--- config.mk ---
export PLATFORM = asap7
export DESIGN_NAME = step_rate_meter_flat
export DESIGN_NICKNAME = d
export VERILOG_FILES = /design/src/rtl/activity_pkg.sv /design/src/rtl/step_rate_meter_if.sv /design/src/rtl/step_rate_ring.sv /design/src/rtl/step_rate_meter.sv /design/src/flat_wrapper.sv
export SDC_FILE = /design/constraint.sdc
export NUM_CORES = 1
export LEC_CHECK = 0
export BUFFER_PORTS_ARGS = -buffer_cell BUFx4_ASAP7_75t_R
export CAP_MARGIN = 20
export CORE_MARGIN = 2
export CORE_UTILIZATION = 45
export CORNER = BC
export DETAILED_ROUTE_END_ITERATION = 16
export HOLD_SLACK_MARGIN = 5.0
export PLACE_DENSITY_LB_ADDON = 0.25
export SETUP_SLACK_MARGIN = 20.0
export SLEW_MARGIN = 10
export SYNTH_ARGS = -nofsm -noshare
export SYNTH_HDL_FRONTEND = slang
export SYNTH_SLANG_ARGS = --single-unit
--- constraint.sdc ---
# times in ps, capacitances in fF
create_clock -name clk -period 670 [get_ports clk]
set_clock_uncertainty 15 [all_clocks]
set_input_delay 167.5 -clock clk [delete_from_list [all_inputs] [get_ports clk]]
set_output_delay 167.5 -clock clk [all_outputs]
set_load 1 [all_outputs]
--- src/rtl/activity_pkg.sv ---
// Shared constants and types for the step-rate meter and the activity trackers
// that consume its ppm output.
package activity_pkg;

  localparam int PPM_W       = 10;
  localparam int WIN_SECS    = 60;
  localparam int HI_THRESH   = 64;
  localparam int BKT_W       = 8;
  localparam int LOCKOUT_CYC = 4;

  typedef logic [PPM_W-1:0] ppm_t;

  // Width of a sum of win full buckets, so the running window sum cannot overflow.
  function automatic int sum_width(input int win, input int bkt_w);
    return $clog2(win * ((1 << bkt_w) - 1) + 1);
  endfunction

endpackage

--- src/rtl/step_rate_meter_if.sv ---
// Step-pulse / ppm bundle between the step source, the meter and the trackers.
interface step_rate_meter_if #(
  parameter int BKT_W = 8,
  parameter int PPM_W = 10
);

  logic             sec_tick;
  logic             step;
  logic [PPM_W-1:0] ppm;
  logic             ppm_valid;
  logic             hi_act;
  logic [BKT_W-1:0] sec_cnt;

  modport master (
    output sec_tick, step,
    input  ppm, ppm_valid, hi_act, sec_cnt
  );

  modport slave (
    input  sec_tick, step,
    output ppm, ppm_valid, hi_act, sec_cnt
  );

endinterface

--- src/rtl/step_rate_ring.sv ---
// WIN_SECS-deep ring of closed per-second buckets with a running window sum.
module step_rate_ring #(
  parameter int WIN_SECS = 60,
  parameter int BKT_W    = 8,
  parameter int SUM_W    = 14
) (
  input  logic             clk,
  input  logic             reset,
  input  logic             wr_en,
  input  logic [BKT_W-1:0] closing,
  output logic [SUM_W-1:0] sum
);

  localparam int PTR_W = $clog2(WIN_SECS);

  logic [BKT_W-1:0] bkt [WIN_SECS];
  logic [PTR_W-1:0] wr_ptr;

  // The slot being overwritten is the bucket leaving the window, so the sum is
  // adjusted incrementally instead of re-adding all WIN_SECS buckets.
  always_ff @(posedge clk) begin
    if (reset) begin
      for (int unsigned i = 0; i < WIN_SECS; i++) bkt[i] <= '0;
      wr_ptr <= '0;
      sum    <= '0;
    end else if (wr_en) begin
      bkt[wr_ptr] <= closing;
      sum         <= sum + SUM_W'(closing) - SUM_W'(bkt[wr_ptr]);
      wr_ptr      <= (wr_ptr == PTR_W'(WIN_SECS - 1)) ? '0 : wr_ptr + 1'b1;
    end
  end

endmodule

--- src/rtl/step_rate_meter.sv ---
// Step-pulse rate meter: 1 s buckets, WIN_SECS sliding window, registered ppm.
// Optional build macro STEP_LOCKOUT_EN ignores steps for LOCKOUT_CYC cycles after an accepted one.
module step_rate_meter
  import activity_pkg::*;
#(
  parameter int WIN_SECS    = activity_pkg::WIN_SECS,
  parameter int BKT_W       = activity_pkg::BKT_W,
  parameter int PPM_W       = activity_pkg::PPM_W,
  parameter int HI_THRESH   = activity_pkg::HI_THRESH,
  parameter int LOCKOUT_CYC = activity_pkg::LOCKOUT_CYC
) (
  input  logic               clk,
  input  logic               reset,
  step_rate_meter_if.slave   bus
);

  localparam int SUM_W   = sum_width(WIN_SECS, BKT_W);
  localparam int FILL_W  = $clog2(WIN_SECS + 1);
  localparam int PPM_MAX = (1 << PPM_W) - 1;

  localparam logic [BKT_W-1:0] BKT_MAX = '1;

  localparam logic [0:0] FILL = 1'b0;
  localparam logic [0:0] RUN  = 1'b1;

  logic             step_ok;
  logic [BKT_W-1:0] sec_cnt;
  logic [BKT_W-1:0] closing;
  logic [SUM_W-1:0] sum;
  logic [FILL_W-1:0] fill;
  logic [0:0]       state;
  logic [PPM_W-1:0] ppm;

`ifdef STEP_LOCKOUT_EN
  localparam int LCK_W = $clog2(LOCKOUT_CYC + 1);

  logic [LCK_W-1:0] lock_cnt;

  assign step_ok = bus.step && (lock_cnt == '0);

  // Lockout spans second boundaries; only reset clears it.
  always_ff @(posedge clk) begin
    if (reset) begin
      lock_cnt <= '0;
    end else if (step_ok) begin
      lock_cnt <= LCK_W'(LOCKOUT_CYC);
    end else if (lock_cnt != '0) begin
      lock_cnt <= lock_cnt - 1'b1;
    end
  end
`else
  localparam int lockout_unused = LOCKOUT_CYC;

  assign step_ok = bus.step;
`endif

  // A step on the tick edge belongs to the second being closed.
  assign closing = (sec_cnt == BKT_MAX) ? BKT_MAX : sec_cnt + BKT_W'(step_ok);

  step_rate_ring #(
    .WIN_SECS (WIN_SECS),
    .BKT_W    (BKT_W),
    .SUM_W    (SUM_W)
  ) u_ring (
    .clk     (clk),
    .reset   (reset),
    .wr_en   (bus.sec_tick),
    .closing (closing),
    .sum     (sum)
  );

  always_ff @(posedge clk) begin
    if (reset) begin
      sec_cnt <= '0;
      fill    <= '0;
      state   <= FILL;
      ppm     <= '0;
    end else begin
      if (bus.sec_tick) begin
        sec_cnt <= '0;
      end else if (step_ok && sec_cnt != BKT_MAX) begin
        sec_cnt <= sec_cnt + 1'b1;
      end

      if (bus.sec_tick && fill != FILL_W'(WIN_SECS)) begin
        fill <= fill + 1'b1;
      end

      // fill reaches WIN_SECS on the last tick edge; state follows one cycle
      // later so ppm_valid rises together with the full-window ppm.
      if (state == FILL && fill == FILL_W'(WIN_SECS)) begin
        state <= RUN;
      end

      ppm <= (sum > SUM_W'(PPM_MAX)) ? '1 : PPM_W'(sum);
    end
  end

  assign bus.ppm       = ppm;
  assign bus.ppm_valid = (state == RUN);
  assign bus.hi_act    = (ppm >= PPM_W'(HI_THRESH));
  assign bus.sec_cnt   = sec_cnt;

endmodule

--- src/flat_wrapper.sv ---
// flat-port wrapper written by rule: the top's interface ports become plain ports
module step_rate_meter_flat import activity_pkg::*;
#(
  parameter int WIN_SECS    = activity_pkg::WIN_SECS,
  parameter int BKT_W       = activity_pkg::BKT_W,
  parameter int PPM_W       = activity_pkg::PPM_W,
  parameter int HI_THRESH   = activity_pkg::HI_THRESH,
  parameter int LOCKOUT_CYC = activity_pkg::LOCKOUT_CYC
)
  (clk, reset, bus_sec_tick, bus_step, bus_ppm, bus_ppm_valid, bus_hi_act, bus_sec_cnt);
  step_rate_meter_if #(.BKT_W(BKT_W), .PPM_W(PPM_W)) bus_i ();
  input  logic clk;
  input  logic reset;
  input wire logic [$bits(bus_i.sec_tick)-1:0] bus_sec_tick;
  input wire logic [$bits(bus_i.step)-1:0] bus_step;
  output wire logic [$bits(bus_i.ppm)-1:0] bus_ppm;
  output wire logic [$bits(bus_i.ppm_valid)-1:0] bus_ppm_valid;
  output wire logic [$bits(bus_i.hi_act)-1:0] bus_hi_act;
  output wire logic [$bits(bus_i.sec_cnt)-1:0] bus_sec_cnt;
  assign bus_i.sec_tick = bus_sec_tick;
  assign bus_i.step = bus_step;
  assign bus_ppm = bus_i.ppm;
  assign bus_ppm_valid = bus_i.ppm_valid;
  assign bus_hi_act = bus_i.hi_act;
  assign bus_sec_cnt = bus_i.sec_cnt;
  step_rate_meter #(.WIN_SECS(WIN_SECS), .BKT_W(BKT_W), .PPM_W(PPM_W), .HI_THRESH(HI_THRESH), .LOCKOUT_CYC(LOCKOUT_CYC)) u_core (.clk(clk), .reset(reset), .bus(bus_i));
endmodule
Word level (Yosys, flattened, before mapping)
Memories as Yosys holds them, arrays and structs flattened. A register that Yosys moved wholly into a read port is not among the register bits.
Cells that the tools add are included.
{ "word_totals": {"reg_bits": 45, "mem_bits_rw": 480, "output_inout_bits": 20, "wordCells": 39, "memories": 1} }
{ "op_classes": {"eq_ne": 5, "n_reduce_logical": 5, "addsub": 6, "bitwise_logic": 1, "n_lt_le_gt_ge": 2, "n_mux": 13} }
{ "memory_table": {"columns": ["name", "depth", "word_bits", "rd", "rd_clocked_by_memory_dff", "wr", "line", "text"], "rows": [
  ["u_core.u_ring.bkt", 60, 8, 1, 1, 60, "step_rate_ring.sv:16", "logic [BKT_W-1:0] bkt [WIN_SECS];"]
]} }
{ "op_table": {"columns": ["op", "count"], "rows": [
  ["2-to-1 mux 6 bit", 4],
  ["2-to-1 mux 8 bit", 2],
  ["adder 14 x 8 -> 14 bit", 1],
  ["> comparator 14 x 10 -> 1 bit (second input constant)", 1],
  ["subtractor 14 x 8 -> 14 bit", 1],
  ["adder 6 x 1 -> 6 bit (second input constant)", 2],
  ["equality test 6 bit (second input constant)", 2],
  ["greater-or-equal comparator 10 x 7 -> 1 bit (second input constant)", 1],
  ["2-to-1 mux 10 bit", 1],
  ["adder 8 x 1 -> 8 bit", 1],
  ["adder 8 x 1 -> 8 bit (second input constant)", 1],
  ["equality test 8 bit (second input constant)", 1],
  ["inequality test 8 bit (second input constant)", 1],
  ["OR reduction 8 bit", 1],
  ["2-to-1 mux 1 bit", 6],
  ["inequality test 6 bit (second input constant)", 1],
  ["logical AND 1 bit", 3],
  ["OR reduction 2 bit", 1],
  ["NOT 1 bit", 1]
]} }

Longest topological paths before layout
{ "depth": {"ltp_word": 5, "ltp_mapped": 22, "depth_no_buf": 19} }

Modules after synthesis
Synthesis repeated with hierarchy kept, for this count alone.
{ "unflattened": {"cells_unflattened": 3362, "area_unflattened_um2": 419.714} }
{ "modules_own_cells": {"columns": ["module", "instances", "cells_each", "area_each_um2"], "rows": [
  ["step_rate_ring", 1, 3243, 404.405],
  ["step_rate_meter", 1, 119, 15.309]
]} }

Least setup slack after synthesis
Ideal clock, no wire load.
{ "synth_timing": {"path_kind": "input to register", "start": "input bus_step", "end": "register u_core.u_ring.sum[13]", "required_ps": 640.0, "setup_slack_ps": 50.0, "path_stages": 18, "setup_ps": 15.0, "arrival_ps": 589.9, "path_buffers": 1, "path_cell_list": "NAND2x1 -> OR2x2 -> OR3x1 -> OR2x2 -> OR3x1 -> NAND2x1 -> INVx1 -> BUFx2 -> FAx1 -> INVx1 -> OA31x2 -> OA22x2 -> OR2x2 -> OA21x2 -> OA21x2 -> NAND3x1 -> AND5x1 -> AO21x2"} }
{ "synth_via": {"elab_chain_len": 4} }
{ "synth_lines": {"columns": ["item", "line", "text"], "rows": [
  ["start, declared", "flat_wrapper.sv:15", "input wire logic [$bits(bus_i.step)-1:0] bus_step;"],
  ["adder 8 x 1 -> 8 bit", "step_rate_meter.sv:58", "assign closing = (sec_cnt == BKT_MAX) ? BKT_MAX : sec_cnt + BKT_W'(step_ok);"],
  ["2-to-1 mux 8 bit", "step_rate_meter.sv:58", null],
  ["adder 14 x 8 -> 14 bit", "step_rate_ring.sv:28", "sum <= sum + SUM_W'(closing) - SUM_W'(bkt[wr_ptr]);"],
  ["subtractor 14 x 8 -> 14 bit", "step_rate_ring.sv:28", null],
  ["end signal, assigned", "step_rate_ring.sv:28", null],
  ["end, declared", "step_rate_ring.sv:11", "output logic [SUM_W-1:0] sum"]
]} }
Every way passes these cells.
A chain may end at the register's enable or synchronous reset.

==> out/results.tsv <==
metric	value	unit
Pleak	277	nW
placed cell count	3336	
TritonCTS buffer count	29	
Die Footprint	0.00117	mm2
crit path cell chain	BUFx6f, OA211x2, OR3x1, AND3x1, OR3x1, AND3x1, AO21x1, FAx1, NAND2x1, OA211x2, OA31x2, OA31x2, MAJx2, OA211x2, AND3x1, OA21x2, XNOR2x2, AND2x2	
die width	34.3	um
Clock Power Share	0.344	
vias in the first global route	25800	
gr usage total	0.0955	
Internal Dissipation	2.15	mW
most used flip-flop cell after synthesis	DFFHQNx1	
Crit path largest cell delay	78	ps
setup violators final	0	
Switching Fraction	0.270	
Final Hold Fails	0	
setup bufs post-CTS	0	
layout cell share with drive strength beyond 1	0.193	
yosys warns	1	
Core Box Area	905	um2
clock-pin transition on the worst setup and hold timing paths	16	ps
Worst Path Class, Setup	flop to flop	
root buf cell	BUFx8	
grt ovf	0	
RSZ-0062 raised after global routing	false	
I/O Pins	24	
post-CTS sizing	0	
drt initial violations	764	
Sink Count	563	
#FFs+latches synth	563	
WL M4	946	um
Slew @ Worst Pin	387	ps
CTS tree	done	
NumNets Final	3102	
critical path endpoint category	flop	
Ant. Diodes	0	
Power Density	6990	mW/mm2
type of the most critical hold path	flop to flop	
fin crit period	597	ps
DP Wirelength	6030	um
Mapped Area	412	um2
largest net degree at the start of global routing	180	
Psw	0.798	mW
Crit-path slowest cell	DFFHQNx3	
critical-path maximum fanout	62	
slew margin rel.	-0.210	
routability cong.	0.575	
Die Height	34.3	um
post-synth net total	3263	
Arr. time, crit path	655	ps
cells after synthesis	3251	
fmax	1.68	GHz
Pwr Total	2.95	mW
final worst-path cycle share	0.890	
worst skew pair latency	83	ps
placed instance area	408	um2
cts hold-fix bufs	0	
IO Port Bufs	23	
delay-heaviest family, CP	compound AO/OA/AOI/OAI gates	
Min Hold Slack	24.3	ps
status	finished with violations	
startpoint types	flop	
max-slew violation count	54	
wire length per cell	2.90	um
final non-filler cell total	3390	
Clock H-tree levels	1	
Max Cap Viol	0	
violated checks	max-slew violations	
std cell rows	111	
unique cell type count in the Yosys netlist	38	
sequential fraction of the synthesis area	0.399	
Crit path buffers/inverters	1	
first-pass GRT wire length	14700	um
worst vdd ir	4.70	mV
most common cell after layout, fill and taps aside	OR3x1	
sequential share of power	0.454	
area delta synth->final	2.52	%
DRC errors left	0	
Initial Utilization	0.455	
M2 WL	3950	um
vias per inst	8.65	
setup_tns	0	ps
most frequent cells in the layout	OR3x1, DFFHQNx1, OAI21x1, NAND2x1, INVx1	
Via Count	29300	
Comb pwr share	0.202	
CP required	728	ps
TritonRoute pass-1 iters	4	
WL final	9830	um
M3 wire length	4780	um
antenna-violating nets left	0	
post-route cell area	422	um2
Post-synth ARST share	0	
Max clock buf depth	3	
Mean Syn Cell Area	0.127	um2
-- final cells by class --
| class | count | area (um2) |
|---|---|---|
| Clock buffer | 43 | 12.6 |
| Tap cell | 278 | 8.11 |
| Clock inverter | 10 | 0.860 |
| Fill cell | 4394 | 482 |
| Inverter | 262 | 11.6 |
| Timing Repair Buffer | 65 | 7.44 |
| Multi-Input combinational cell | 2169 | 217 |
| Sequential cell | 563 | 164 |
-- logic make-up (layout without fill, tap and decap cells) --
logic type | after synthesis | count (layout) | synth area share
simple gates | 1205 | 1205 | 0.258
compound gates | 936 | 936 | 0.258
flops | 563 | 563 | 0.399
buf+inv | 519 | 380 | 0.0737
xor+xnor | 18 | 18 | 0.00705
fa+ha+maj | 10 | 10 | 0.00460
-- worst reg2reg max path: stages (launching register included) --
cell	delay, ps
DFFHQNx3	78
BUFx6f	38
OA211x2	87
OR3x1	22
AND3x1	16
OR3x1	24
AND3x1	16
AO21x1	22
FAx1	65
NAND2x1	27
OA211x2	28
OA31x2	21
OA31x2	21
MAJx2	20
OA211x2	23
AND3x1	18
OA21x2	16
XNOR2x2	20
AND2x2	14
-- synth_stat cells, types with 16 or more instances --
cell type | number | share of area
AOI22x1 | 16 | 0.0057
BUFx2 | 253 | 0.045
DFFHQNx1 | 563 | 0.40
AND3x1 | 97 | 0.021
OR3x1 | 604 | 0.13
OR2x2 | 27 | 0.0057
OA21x2 | 63 | 0.016
AOI21x1 | 19 | 0.0054
AO21x1 | 112 | 0.024
OA211x2 | 210 | 0.059
INVx1 | 256 | 0.027
OAI21x1 | 499 | 0.14
AND2x2 | 139 | 0.030
NAND2x1 | 297 | 0.063
NOR2x1 | 16 | 0.0034
-- power by group through the flow --
stage / Sequential [mW] / Clock [mW] / Combinational, mW
floorplan: 1.37 / 0 / 0.528
global placement: 1.39 / 0 / 0.588
detailed placement: 1.39 / 0 / 0.590
CTS: 1.34 / 1.02 / 0.591
global route: 1.34 / 1.05 / 0.619
finish: 1.34 / 1.02 / 0.595
-- registers in the layout (all words and copies together) (netlist names), named ones only --
| register | flops |
|---|---|
| u_core.bus.sec_cnt | 8 |
| u_core.u_ring.bkt | 512 |
| u_core.bus.ppm_valid | 1 |
| u_core.u_ring.sum | 14 |
| u_core.bus.ppm | 10 |
| u_core.u_ring.wr_ptr | 6 |
| u_core.fill | 6 |
-- metal layers --
| layer | GRT usage | vias up | share of wire |
|---|---|---|---|
| M4 | 0.0153 | 136 | 0.096 |
| M3 | 0.194 | 1745 | 0.49 |
| M6 | 0 | 0 | 0.00010 |
| M5 | 0.0105 | 2 | 0.016 |
| M2 | 0.242 | 16600 | 0.40 |
| M1 | - | 10800 | - |
| M7 | 0 | - | 0 |
-- final timing paths --
path / from / end / slack, ps / cells past startpoint
worst min-delay path: u_core.u_ring.sum[5] / u_core.bus.ppm[5] / 24 / 1
worst max-delay path: flop / u_core.u_ring.sum[12] / 73 / 18
worst max register to register: flop / u_core.u_ring.sum[12] / 73 / 18
worst min register to register: u_core.u_ring.sum[5] / u_core.bus.ppm[5] / 24 / 1
-- metrics by stage --
stage                     setup slack [ps]   util
after floorplan                       50.0      -
after global routing                  64.0  0.467
after detailed placement              47.4  0.451
final                                 73.4  0.467
after global placement                53.2  0.451
after CTS                             98.4  0.466
No activity file was read; power rests on OpenSTA's default activity.
